[src/rtl/stp_pkg.sv]
// Shared single-thread pipeline constants, dispatch state encoding and the lane-mask helper.
// Ports: none (package).
// Consumers import stp_pkg::* for widths, the state enum and gen_lane_mask().
package stp_pkg;

  localparam int NUM_OF_LANES = 4;                    // lanes per element group, power of two
  localparam int MAX_VL       = 64;                   // multiple of NUM_OF_LANES
  localparam int OPCODE_W     = 6;
  localparam int VREG_W       = 5;
  localparam int VL_W         = $clog2(MAX_VL) + 1;   // holds 0..MAX_VL inclusive

  typedef enum logic [1:0] {
    DS_IDLE,
    DS_ISSUE,
    DS_WAIT,
    DS_DONE
  } dispatch_state_t;

  // Bit i set iff element elem_base+i lies below vl. One bit of headroom keeps
  // the sum from wrapping even at the top of the VL_W range.
  function automatic logic [NUM_OF_LANES-1:0] gen_lane_mask(
    input logic [VL_W-1:0] elem_base,
    input logic [VL_W-1:0] vl
  );
    logic [NUM_OF_LANES-1:0] mask;
    logic [VL_W:0]           idx;
    mask = '0;
    for (int i = 0; i < NUM_OF_LANES; i++) begin
      idx     = {1'b0, elem_base} + (VL_W+1)'(i);
      mask[i] = (idx < {1'b0, vl});
    end
    return mask;
  endfunction

endpackage

[src/rtl/vector_dispatch_ctrl_if.sv]
// Handshake bundle between the execution unit, the lanes, writeback and the dispatch controller.
// Ports: none; slave = controller view, master = environment view (exec unit, lanes, writeback).
// Carries instr_*, lane_issue_*, lane_done, wb_done_* and busy.
interface vector_dispatch_ctrl_if;
  import stp_pkg::*;

  logic                    instr_valid;
  logic                    instr_ready;
  logic [OPCODE_W-1:0]     instr_opcode;
  logic [VREG_W-1:0]       instr_vd;
  logic [VL_W-1:0]         instr_vl;

  logic                    lane_issue_valid;
  logic [NUM_OF_LANES-1:0] lane_issue_mask;
  logic [VL_W-1:0]         lane_issue_elem_base;
  logic [OPCODE_W-1:0]     lane_issue_opcode;
  logic [VREG_W-1:0]       lane_issue_vd;
  logic [NUM_OF_LANES-1:0] lane_done;

  logic                    wb_done_valid;
  logic [VREG_W-1:0]       wb_done_vd;
  logic                    wb_done_ready;

  logic                    busy;

  modport slave (
    input  instr_valid, instr_opcode, instr_vd, instr_vl, lane_done, wb_done_ready,
    output instr_ready, lane_issue_valid, lane_issue_mask, lane_issue_elem_base,
           lane_issue_opcode, lane_issue_vd, wb_done_valid, wb_done_vd, busy
  );

  modport master (
    output instr_valid, instr_opcode, instr_vd, instr_vl, lane_done, wb_done_ready,
    input  instr_ready, lane_issue_valid, lane_issue_mask, lane_issue_elem_base,
           lane_issue_opcode, lane_issue_vd, wb_done_valid, wb_done_vd, busy
  );

endinterface

[src/rtl/vector_dispatch_ctrl.sv]
// Strip-mines one vector instruction into NUM_OF_LANES-wide groups, issues each and collects lane completions.
// Ports: clk, reset (async, active-high), dif (slave view of vector_dispatch_ctrl_if).
// Accept->strobe 1 cycle, >=2 cycles per group; instr_ready low while busy, wb_done held until accepted.
module vector_dispatch_ctrl
  import stp_pkg::*;
(
  input  logic                  clk,
  input  logic                  reset,
  vector_dispatch_ctrl_if.slave dif
);

  dispatch_state_t         state;
  logic [VL_W-1:0]         vl_q;
  logic [VL_W-1:0]         elem_base;
  logic [NUM_OF_LANES-1:0] done_vec;
  logic [NUM_OF_LANES-1:0] mask_q;
  logic [OPCODE_W-1:0]     opcode_q;
  logic [VREG_W-1:0]       vd_q;
  logic                    issue_valid_q;
  logic                    instr_ready_q;
  logic                    busy_q;
  logic                    wb_valid_q;

  logic [VL_W-1:0]         vl_clamped;
  logic [NUM_OF_LANES-1:0] lane_hit;
  logic                    group_done;
  logic [VL_W-1:0]         base_next;

  assign vl_clamped = (dif.instr_vl > VL_W'(MAX_VL)) ? VL_W'(MAX_VL) : dif.instr_vl;
  // Pulses on lanes outside the current group are dropped here.
  assign lane_hit   = dif.lane_done & mask_q;
  // Counts this cycle's pulses so the last lane finishing closes the group immediately.
  assign group_done = ((done_vec | lane_hit) == mask_q);
  assign base_next  = elem_base + VL_W'(NUM_OF_LANES);

  always_ff @(posedge clk or posedge reset) begin
    if (reset) begin
      state         <= DS_IDLE;
      vl_q          <= '0;
      elem_base     <= '0;
      done_vec      <= '0;
      mask_q        <= '0;
      opcode_q      <= '0;
      vd_q          <= '0;
      issue_valid_q <= 1'b0;
      instr_ready_q <= 1'b1;
      busy_q        <= 1'b0;
      wb_valid_q    <= 1'b0;
    end else begin
      issue_valid_q <= 1'b0;
      case (state)
        DS_IDLE: begin
          if (dif.instr_valid) begin
            opcode_q      <= dif.instr_opcode;
            vd_q          <= dif.instr_vd;
            vl_q          <= vl_clamped;
            elem_base     <= '0;
            done_vec      <= '0;
            instr_ready_q <= 1'b0;
            busy_q        <= 1'b1;
            if (vl_clamped == '0) begin
              state      <= DS_DONE;
              wb_valid_q <= 1'b1;
            end else begin
              state         <= DS_ISSUE;
              issue_valid_q <= 1'b1;
              mask_q        <= gen_lane_mask('0, vl_clamped);
            end
          end
        end
        DS_ISSUE: begin
          done_vec <= '0;
          state    <= DS_WAIT;
        end
        DS_WAIT: begin
          done_vec <= done_vec | lane_hit;
          if (group_done) begin
            elem_base <= base_next;
            if (base_next >= vl_q) begin
              state      <= DS_DONE;
              wb_valid_q <= 1'b1;
            end else begin
              state         <= DS_ISSUE;
              issue_valid_q <= 1'b1;
              mask_q        <= gen_lane_mask(base_next, vl_q);
            end
          end
        end
        DS_DONE: begin
          if (dif.wb_done_ready) begin
            state         <= DS_IDLE;
            wb_valid_q    <= 1'b0;
            instr_ready_q <= 1'b1;
            busy_q        <= 1'b0;
          end
        end
        default: state <= DS_IDLE;
      endcase
    end
  end

  assign dif.instr_ready          = instr_ready_q;
  assign dif.busy                 = busy_q;
  assign dif.lane_issue_valid     = issue_valid_q;
  assign dif.lane_issue_mask      = mask_q;
  assign dif.lane_issue_elem_base = elem_base;
  assign dif.lane_issue_opcode    = opcode_q;
  assign dif.lane_issue_vd        = vd_q;
  assign dif.wb_done_valid        = wb_valid_q;
  // vd_q only changes on accept, so it is stable for the whole DONE hold.
  assign dif.wb_done_vd           = vd_q;

endmodule

[src/flat_wrapper.sv]
// flat-port wrapper written by rule: the top's interface ports become plain ports
module vector_dispatch_ctrl_flat import stp_pkg::*;
  (clk, reset, dif_instr_valid, dif_instr_opcode, dif_instr_vd, dif_instr_vl, dif_lane_done, dif_wb_done_ready, dif_instr_ready, dif_lane_issue_valid, dif_lane_issue_mask, dif_lane_issue_elem_base, dif_lane_issue_opcode, dif_lane_issue_vd, dif_wb_done_valid, dif_wb_done_vd, dif_busy);
  vector_dispatch_ctrl_if dif_i ();
  input  logic clk;
  input  logic reset;
  input wire logic [$bits(dif_i.instr_valid)-1:0] dif_instr_valid;
  input wire logic [$bits(dif_i.instr_opcode)-1:0] dif_instr_opcode;
  input wire logic [$bits(dif_i.instr_vd)-1:0] dif_instr_vd;
  input wire logic [$bits(dif_i.instr_vl)-1:0] dif_instr_vl;
  input wire logic [$bits(dif_i.lane_done)-1:0] dif_lane_done;
  input wire logic [$bits(dif_i.wb_done_ready)-1:0] dif_wb_done_ready;
  output wire logic [$bits(dif_i.instr_ready)-1:0] dif_instr_ready;
  output wire logic [$bits(dif_i.lane_issue_valid)-1:0] dif_lane_issue_valid;
  output wire logic [$bits(dif_i.lane_issue_mask)-1:0] dif_lane_issue_mask;
  output wire logic [$bits(dif_i.lane_issue_elem_base)-1:0] dif_lane_issue_elem_base;
  output wire logic [$bits(dif_i.lane_issue_opcode)-1:0] dif_lane_issue_opcode;
  output wire logic [$bits(dif_i.lane_issue_vd)-1:0] dif_lane_issue_vd;
  output wire logic [$bits(dif_i.wb_done_valid)-1:0] dif_wb_done_valid;
  output wire logic [$bits(dif_i.wb_done_vd)-1:0] dif_wb_done_vd;
  output wire logic [$bits(dif_i.busy)-1:0] dif_busy;
  assign dif_i.instr_valid = dif_instr_valid;
  assign dif_i.instr_opcode = dif_instr_opcode;
  assign dif_i.instr_vd = dif_instr_vd;
  assign dif_i.instr_vl = dif_instr_vl;
  assign dif_i.lane_done = dif_lane_done;
  assign dif_i.wb_done_ready = dif_wb_done_ready;
  assign dif_instr_ready = dif_i.instr_ready;
  assign dif_lane_issue_valid = dif_i.lane_issue_valid;
  assign dif_lane_issue_mask = dif_i.lane_issue_mask;
  assign dif_lane_issue_elem_base = dif_i.lane_issue_elem_base;
  assign dif_lane_issue_opcode = dif_i.lane_issue_opcode;
  assign dif_lane_issue_vd = dif_i.lane_issue_vd;
  assign dif_wb_done_valid = dif_i.wb_done_valid;
  assign dif_wb_done_vd = dif_i.wb_done_vd;
  assign dif_busy = dif_i.busy;
  vector_dispatch_ctrl u_core (.clk(clk), .reset(reset), .dif(dif_i));
endmodule
[config.mk]
export PLATFORM = ihp-sg13g2
export DESIGN_NAME = vector_dispatch_ctrl_flat
export DESIGN_NICKNAME = d
export VERILOG_FILES = /design/src/rtl/stp_pkg.sv /design/src/rtl/vector_dispatch_ctrl_if.sv /design/src/rtl/vector_dispatch_ctrl.sv /design/src/flat_wrapper.sv
export SDC_FILE = /design/constraint.sdc
export NUM_CORES = 1
export LEC_CHECK = 0
export ABC_CLOCK_PERIOD_IN_PS = 1530
export BUFFER_PORTS_ARGS = -buffer_cell sg13g2_buf_1
export CAP_MARGIN = 20
export CELL_PAD_IN_SITES_DETAIL_PLACEMENT = 0
export CELL_PAD_IN_SITES_GLOBAL_PLACEMENT = 1
export CORE_MARGIN = 20
export CORE_UTILIZATION = 43
export CTS_CLUSTER_SIZE = 5
export DETAILED_ROUTE_END_ITERATION = 6
export PLACE_DENSITY_LB_ADDON = 0.2
export SETUP_SLACK_MARGIN = 0.1
export SLEW_MARGIN = 0
export SYNTH_ARGS = -nofsm -noshare
export SYNTH_HDL_FRONTEND = slang
export SYNTH_SLANG_ARGS = --single-unit
[constraint.sdc]
create_clock -name clk -period 1.53 [get_ports clk]
set_clock_uncertainty 0.05 [all_clocks]
set_input_delay 0.153 -clock clk [delete_from_list [all_inputs] [get_ports clk]]
set_output_delay 0.153 -clock clk [all_outputs]
set_load 0.01 [all_outputs]
# Yosys cells after proc, flatten, opt, wreduce, memory -nomap -nowiden
# Cells that the tools add are included.
# totals
wordCells,84
register_bits,39
# classes
order_cmp,10
n_addsub,4
n_reduce_logical,13
muxes,33
eq_ne,11
n_bitwise,2
# op_table
operator,count
< comparator 8 x 7 -> 1 bit,3
2-to-1 mux 7 bit,3
2-to-1 mux 4 bit,5
"adder 7 x 2 -> 8 bit, second input constant",2
"< comparator 1 x 7 -> 1 bit, first input constant",2
"< comparator 2 x 7 -> 1 bit, first input constant",2
case mux 7 bit (2 select lines),1
2-to-1 mux 1 bit,12
case mux 4 bit (3 select lines),1
2-to-1 mux 2 bit,5
AND reduction 3 bit,3
"adder 7 x 1 -> 8 bit, second input constant",1
"inequality test 2 bit, second input constant",4
case mux 2 bit (4 select lines),1
case mux 4 bit (2 select lines),1
"adder 7 x 3 -> 7 bit, second input constant",1
>= comparator 7 bit,1
"> comparator 7 bit, second input constant",1
zero test 7 bit,1
< comparator 7 bit,1
"inequality test 2 x 1 -> 1 bit, second input constant",3
case mux 1 bit (2 select lines),3
AND reduction 6 bit,1
nonzero test 3 bit,2
other kinds (10),13

# Logic depth before layout (Yosys ltp)
# depth
word_depth,6
mapped_depth,8
ltp_nobuf,6

# Worst setup path after synthesis
# No wires, ideal clock.
# synth_timing
kind,flip-flop to flip-flop
from,reg u_core.elem_base[3] (netlist: u_core.dif.lane_issue_elem_base[3])
to,reg u_core.mask_q[1] (netlist: u_core.dif.lane_issue_mask[1])
path_buffers,1
t_arrival_ns,1.222
stages_incl_launch_ff,8
setup_ns,0.122
setup_slack_ns,0.136
synth_period_minus_slack_ns,1.394
path_cell_list,dfrbpq_1 -> and2_1 -> buf_2 -> xnor2_1 -> and4_1 -> a221oi_1 -> o21ai_1 -> mux2_1
# synth_between
elab_chain_cells,6
word_cells_on_any_way,9
classes_between,add/sub: 2; order compare: 2; eq/ne: 1; mux: 3; reduce/logical: 1
# synth_rtl
element,line,rtl
from (decl),vector_dispatch_ctrl.sv:14,logic [VL_W-1:0] elem_base;
from (signal assigned),vector_dispatch_ctrl.sv:78,elem_base <= base_next;
adder 7 x 3 -> 7 bit *,vector_dispatch_ctrl.sv:34,assign base_next = elem_base + VL_W'(NUM_OF_LANES);
adder 7 x 1 -> 8 bit,stp_pkg.sv:29,"idx = {1'b0, elem_base} + (VL_W+1)'(i);"
< comparator 8 x 7 -> 1 bit,stp_pkg.sv:30,"mask[i] = (idx < {1'b0, vl});"
2-to-1 mux 4 bit,vector_dispatch_ctrl.sv:79,if (base_next >= vl_q) begin
2-to-1 mux 4 bit,vector_dispatch_ctrl.sv:77,if (group_done) begin
case mux 4 bit (2 select lines),vector_dispatch_ctrl.sv:51,case (state)
to (signal assigned),vector_dispatch_ctrl.sv:67,"mask_q <= gen_lane_mask('0, vl_clamped);"
to (signal assigned),vector_dispatch_ctrl.sv:85,"mask_q <= gen_lane_mask(base_next, vl_q);"
to (decl),vector_dispatch_ctrl.sv:16,logic [NUM_OF_LANES-1:0] mask_q;
# Every way passes the cells marked *; elsewhere a longest branch is shown, timed or not. The select of a mux whose other input is x is not followed.
# A chain may end at the register's enable or synchronous reset.

# Final worst setup path
# layout_timing
from,reg u_core.elem_base[3] (netlist: u_core.dif.lane_issue_elem_base[3])
to,reg u_core.mask_q[2] (netlist: u_core.dif.lane_issue_mask[2])
# layout_between
elab_chain_cells,6
word_cells_on_any_way,9
classes_between,add/sub: 2; order compare: 2; eq/ne: 1; mux: 3; reduce/logical: 1
# layout_rtl
element,line
adder 7 x 3 -> 7 bit *,vector_dispatch_ctrl.sv:34
adder 7 x 2 -> 8 bit,stp_pkg.sv:29
< comparator 8 x 7 -> 1 bit,stp_pkg.sv:30
2-to-1 mux 4 bit,vector_dispatch_ctrl.sv:79
2-to-1 mux 4 bit,vector_dispatch_ctrl.sv:77
case mux 4 bit (2 select lines),vector_dispatch_ctrl.sv:51
# Marks and branches as above.

==> metrics <==
Endpoint, Worst Hold=u_core.state[0]; flop2flop setup slack=140 ps; gr usage total=between 6 and 7%; initial antenna violation count=0; vias in the first global route=2,140; sw power=around 1.3 mW; final worst-path cycle share=between 90% and 100%; Final GP Congestion=roughly 0.56; worst endpoint required time=1590 ps; post-synth top area share=roughly 43%; run status=completed; # hold bufs at CTS=0; Skew-Pair Late Insertion Delay=approximately 230 ps; Hold Worst Slack=35.1 ps; Final Hold Vio Count=0; IO Pins=between 50 and 60; Final Max Slew Viols=0; CORE AREA=about 9300 µm²; max-cap violations=0; synthesized area per cell=approximately 15 µm²; clock buffer depth=2; tap cell count=0; largest fanout on the critical path=8; area growth from synthesis to layout=15.6%; Avg Vias per Cell=roughly 6; Top FF cell, synth=dfrbpq_1; number of cells produced by synthesis=about 280; Routed WL=8540 µm; Synthesis Warnings=1; via count=around 2,100; starting density of the core=45.5%; crit path launch type=flip-flop; Leak Pwr=roughly 300 nW; Worst EP arrival=roughly 1500 ps; Worst Reg-to-Reg Cells=7; DR pass1 iterations=4; Synth cell types=32; Comb pwr share=between 30% and 40%; critical-path cell list=and4_2 > buf_2 > mux2_1 > nand2b_1 > or3_1 > o21ai_1 > mux2_1; Post-synth top cells=dfrbpq_1 (37), o21ai_1 (37), mux2_1 (20); I/O Buffers=54; max frequency=720 MHz; wire length per cell=around 24 µm; max-fanout violation count=0; CP endpoint kind=flip-flop; Initial DRC Count=roughly 130; drc violations=0; Worst Hold Class=input port to flip-flop; slowest stage delay, CP=230 ps; Routed Antenna Nets=0; Inserted Diodes=0; CTS Buf Count=9; Die ar.=19,400 µm²; Final Setup Violations=0; Worst slew margin=87.4%; Synth area leaders=dfrbpq_1 (43%), mux2_1 (8.5%), o21ai_1 (7.9%), nor2b_1 (3.8%), nand2_1 (3.1%); VDD IR max=~7.4 mV; Placed Area=4670 µm²; fraction of layout cells with a size suffix above 1=slightly below 9%; first-pass GRT wire length=13,400 µm; TritonCTS clock tree=built; slowest stage cell, crit path=dfrbpq_2; dpl cells=between 300 and 400; fin cells=approximately 360; row cnt=25; most used cell along the critical path=mux2_1; Overflow after GRT=0; Clk pwr share=between 10 and 15%; switch share=roughly 31%; Seq/Total Area, Yosys=42.7%; RSZ-0062 raised after global routing=yes; Yosys top cell by area=dfrbpq_1; R2R Path End=u_core.dif.lane_issue_mask[2]; die height=roughly 140 µm; setup TNS=0 ps; crit path time final=between 1000 and 1500 ps; Worst-path clk slew=50 ps; Die Wd=approximately 140 µm; Reg-to-Reg Start=u_core.dif.lane_issue_elem_base[3]; pwr/cell area=approximately 860 nW/µm²; finished layout cell area=just under 5000 µm²; crit path kind=flip-flop to flip-flop; Seq cells post-synth=37; hpwl dp=around 6800 µm; Clock Sinks=37; Slew @ Worst Pin=315 ps; root buf cell=buf_4; part of the power in registers=roughly half; WHS Path Cells=2; largest net degree at the start of global routing=9; Cell Area, Synth=approximately 4200 µm²; Nets=approximately 380; H-tree level count=3; internal power=around 2.9 mW; hold wc startpoint=dif_wb_done_ready
[critical path: cells and delay by family (launching register included)]
| kind | cells | cell delay [ps] |
|---|---|---|
| multiplexers | 2 | 240 |
| AO/OA/AOI/OAI | 1 | 170 |
| AND/OR/NAND/NOR | 3 | 470 |
| buffers and inverters | 1 | 120 |
| flip-flops | 1 | 230 |
[worst max-delay path by stage]
stage               cells past startpoint                               start  slack, ps                             to
finish                                  7  u_core.dif.lane_issue_elem_base[3]        140  u_core.dif.lane_issue_mask[2]
global route                            8  u_core.dif.lane_issue_elem_base[2]         60  u_core.dif.lane_issue_mask[3]
CTS                                     7  u_core.dif.lane_issue_elem_base[3]        110  u_core.dif.lane_issue_mask[2]
detailed placement                      7  u_core.dif.lane_issue_elem_base[3]         50  u_core.dif.lane_issue_mask[3]
global placement                        7  u_core.dif.lane_issue_elem_base[3]         60  u_core.dif.lane_issue_mask[2]
floorplan                               7  u_core.dif.lane_issue_elem_base[3]        140  u_core.dif.lane_issue_mask[1]
[timing repair]
item	in CTS	in global routing
endpoints found under the setup margin	4	6
setup buffers	2	4
pin swaps	3	9
gates cloned	0	0
gates resized for setup	4	11
[area by class of cell]
cell class | instances | area (µm²)
sequential | 37 | 1820
inverter | 13 | 70.8
timing repair buffer | 94 | 720
tie | 2 | 14.5
clock inverter | 3 | 16.3
multi-input combinational | 200 | 2130
fill | 563 | 4430
clock buffer | 9 | 131
[registers in the layout, summed over array words and instances, names as in the netlist]
name / flops
u_core.dif.lane_issue_opcode: 6
u_core.dif.lane_issue_valid: 1
u_core.state: 2
u_core.dif.wb_done_valid: 1
u_core.dif.lane_issue_mask: 4
u_core.dif.lane_issue_elem_base: 5
u_core.dif.instr_ready: 1
u_core.dif.lane_issue_vd: 5
u_core.dif.busy: 1
u_core.done_vec: 4
u_core.vl_q: 7
[cell usage in the layout (no fill, tap or decap), drive strengths merged, types with 4 or more instances in the layout]
cell type and count:
a221oi 8, nor3 7, or2 6, nor2 14, buf 103, a21oi 14
and2 11, nand3 4, nand2 18, xnor2 5, nand4 4, a22oi 6
inv 16, nand2b 10, o21ai 37, mux2 20, nor2b 19, dfrbpq 37
[kinds of logic after synthesis]
logic type,share of synthesized area (%)
AOI/OAI and AO/OA,16.1
xor gates and xnor gates,1.71
buffers and inverters,7.56
DFF,42.7
muxes,8.54
other,0.171
and+or+nand+nor,23.3
[power groups by stage]
stage	Clock [mW]	Sequential (mW)	Combinational, mW
after floorplan	0	2.07	1.13
after global placement	0	2.09	1.60
after detailed placement	0	2.10	1.60
after CTS	0.474	2.08	1.63
after global routing	0.515	2.14	1.84
final	0.456	2.08	1.67
[routing by layer]
metal	vias up	GRT usage [%]	wire, µm
Metal1	1146	-	-
Metal5	-	0	0
Metal3	22	11.4	4510
Metal2	942	13.5	3960
Metal4	0	0	64
[metrics by stage]
step	setup slack [ps]	power [mW]	util (%)
after floorplan	136	3.20	-
after CTS	107	4.19	51.8
final	140	4.21	52.5
after global routing	62.2	4.49	52.5
after detailed placement	48.4	3.70	49.9
after global placement	64.1	3.69	49.9
Power figures use the tool's default switching activity.
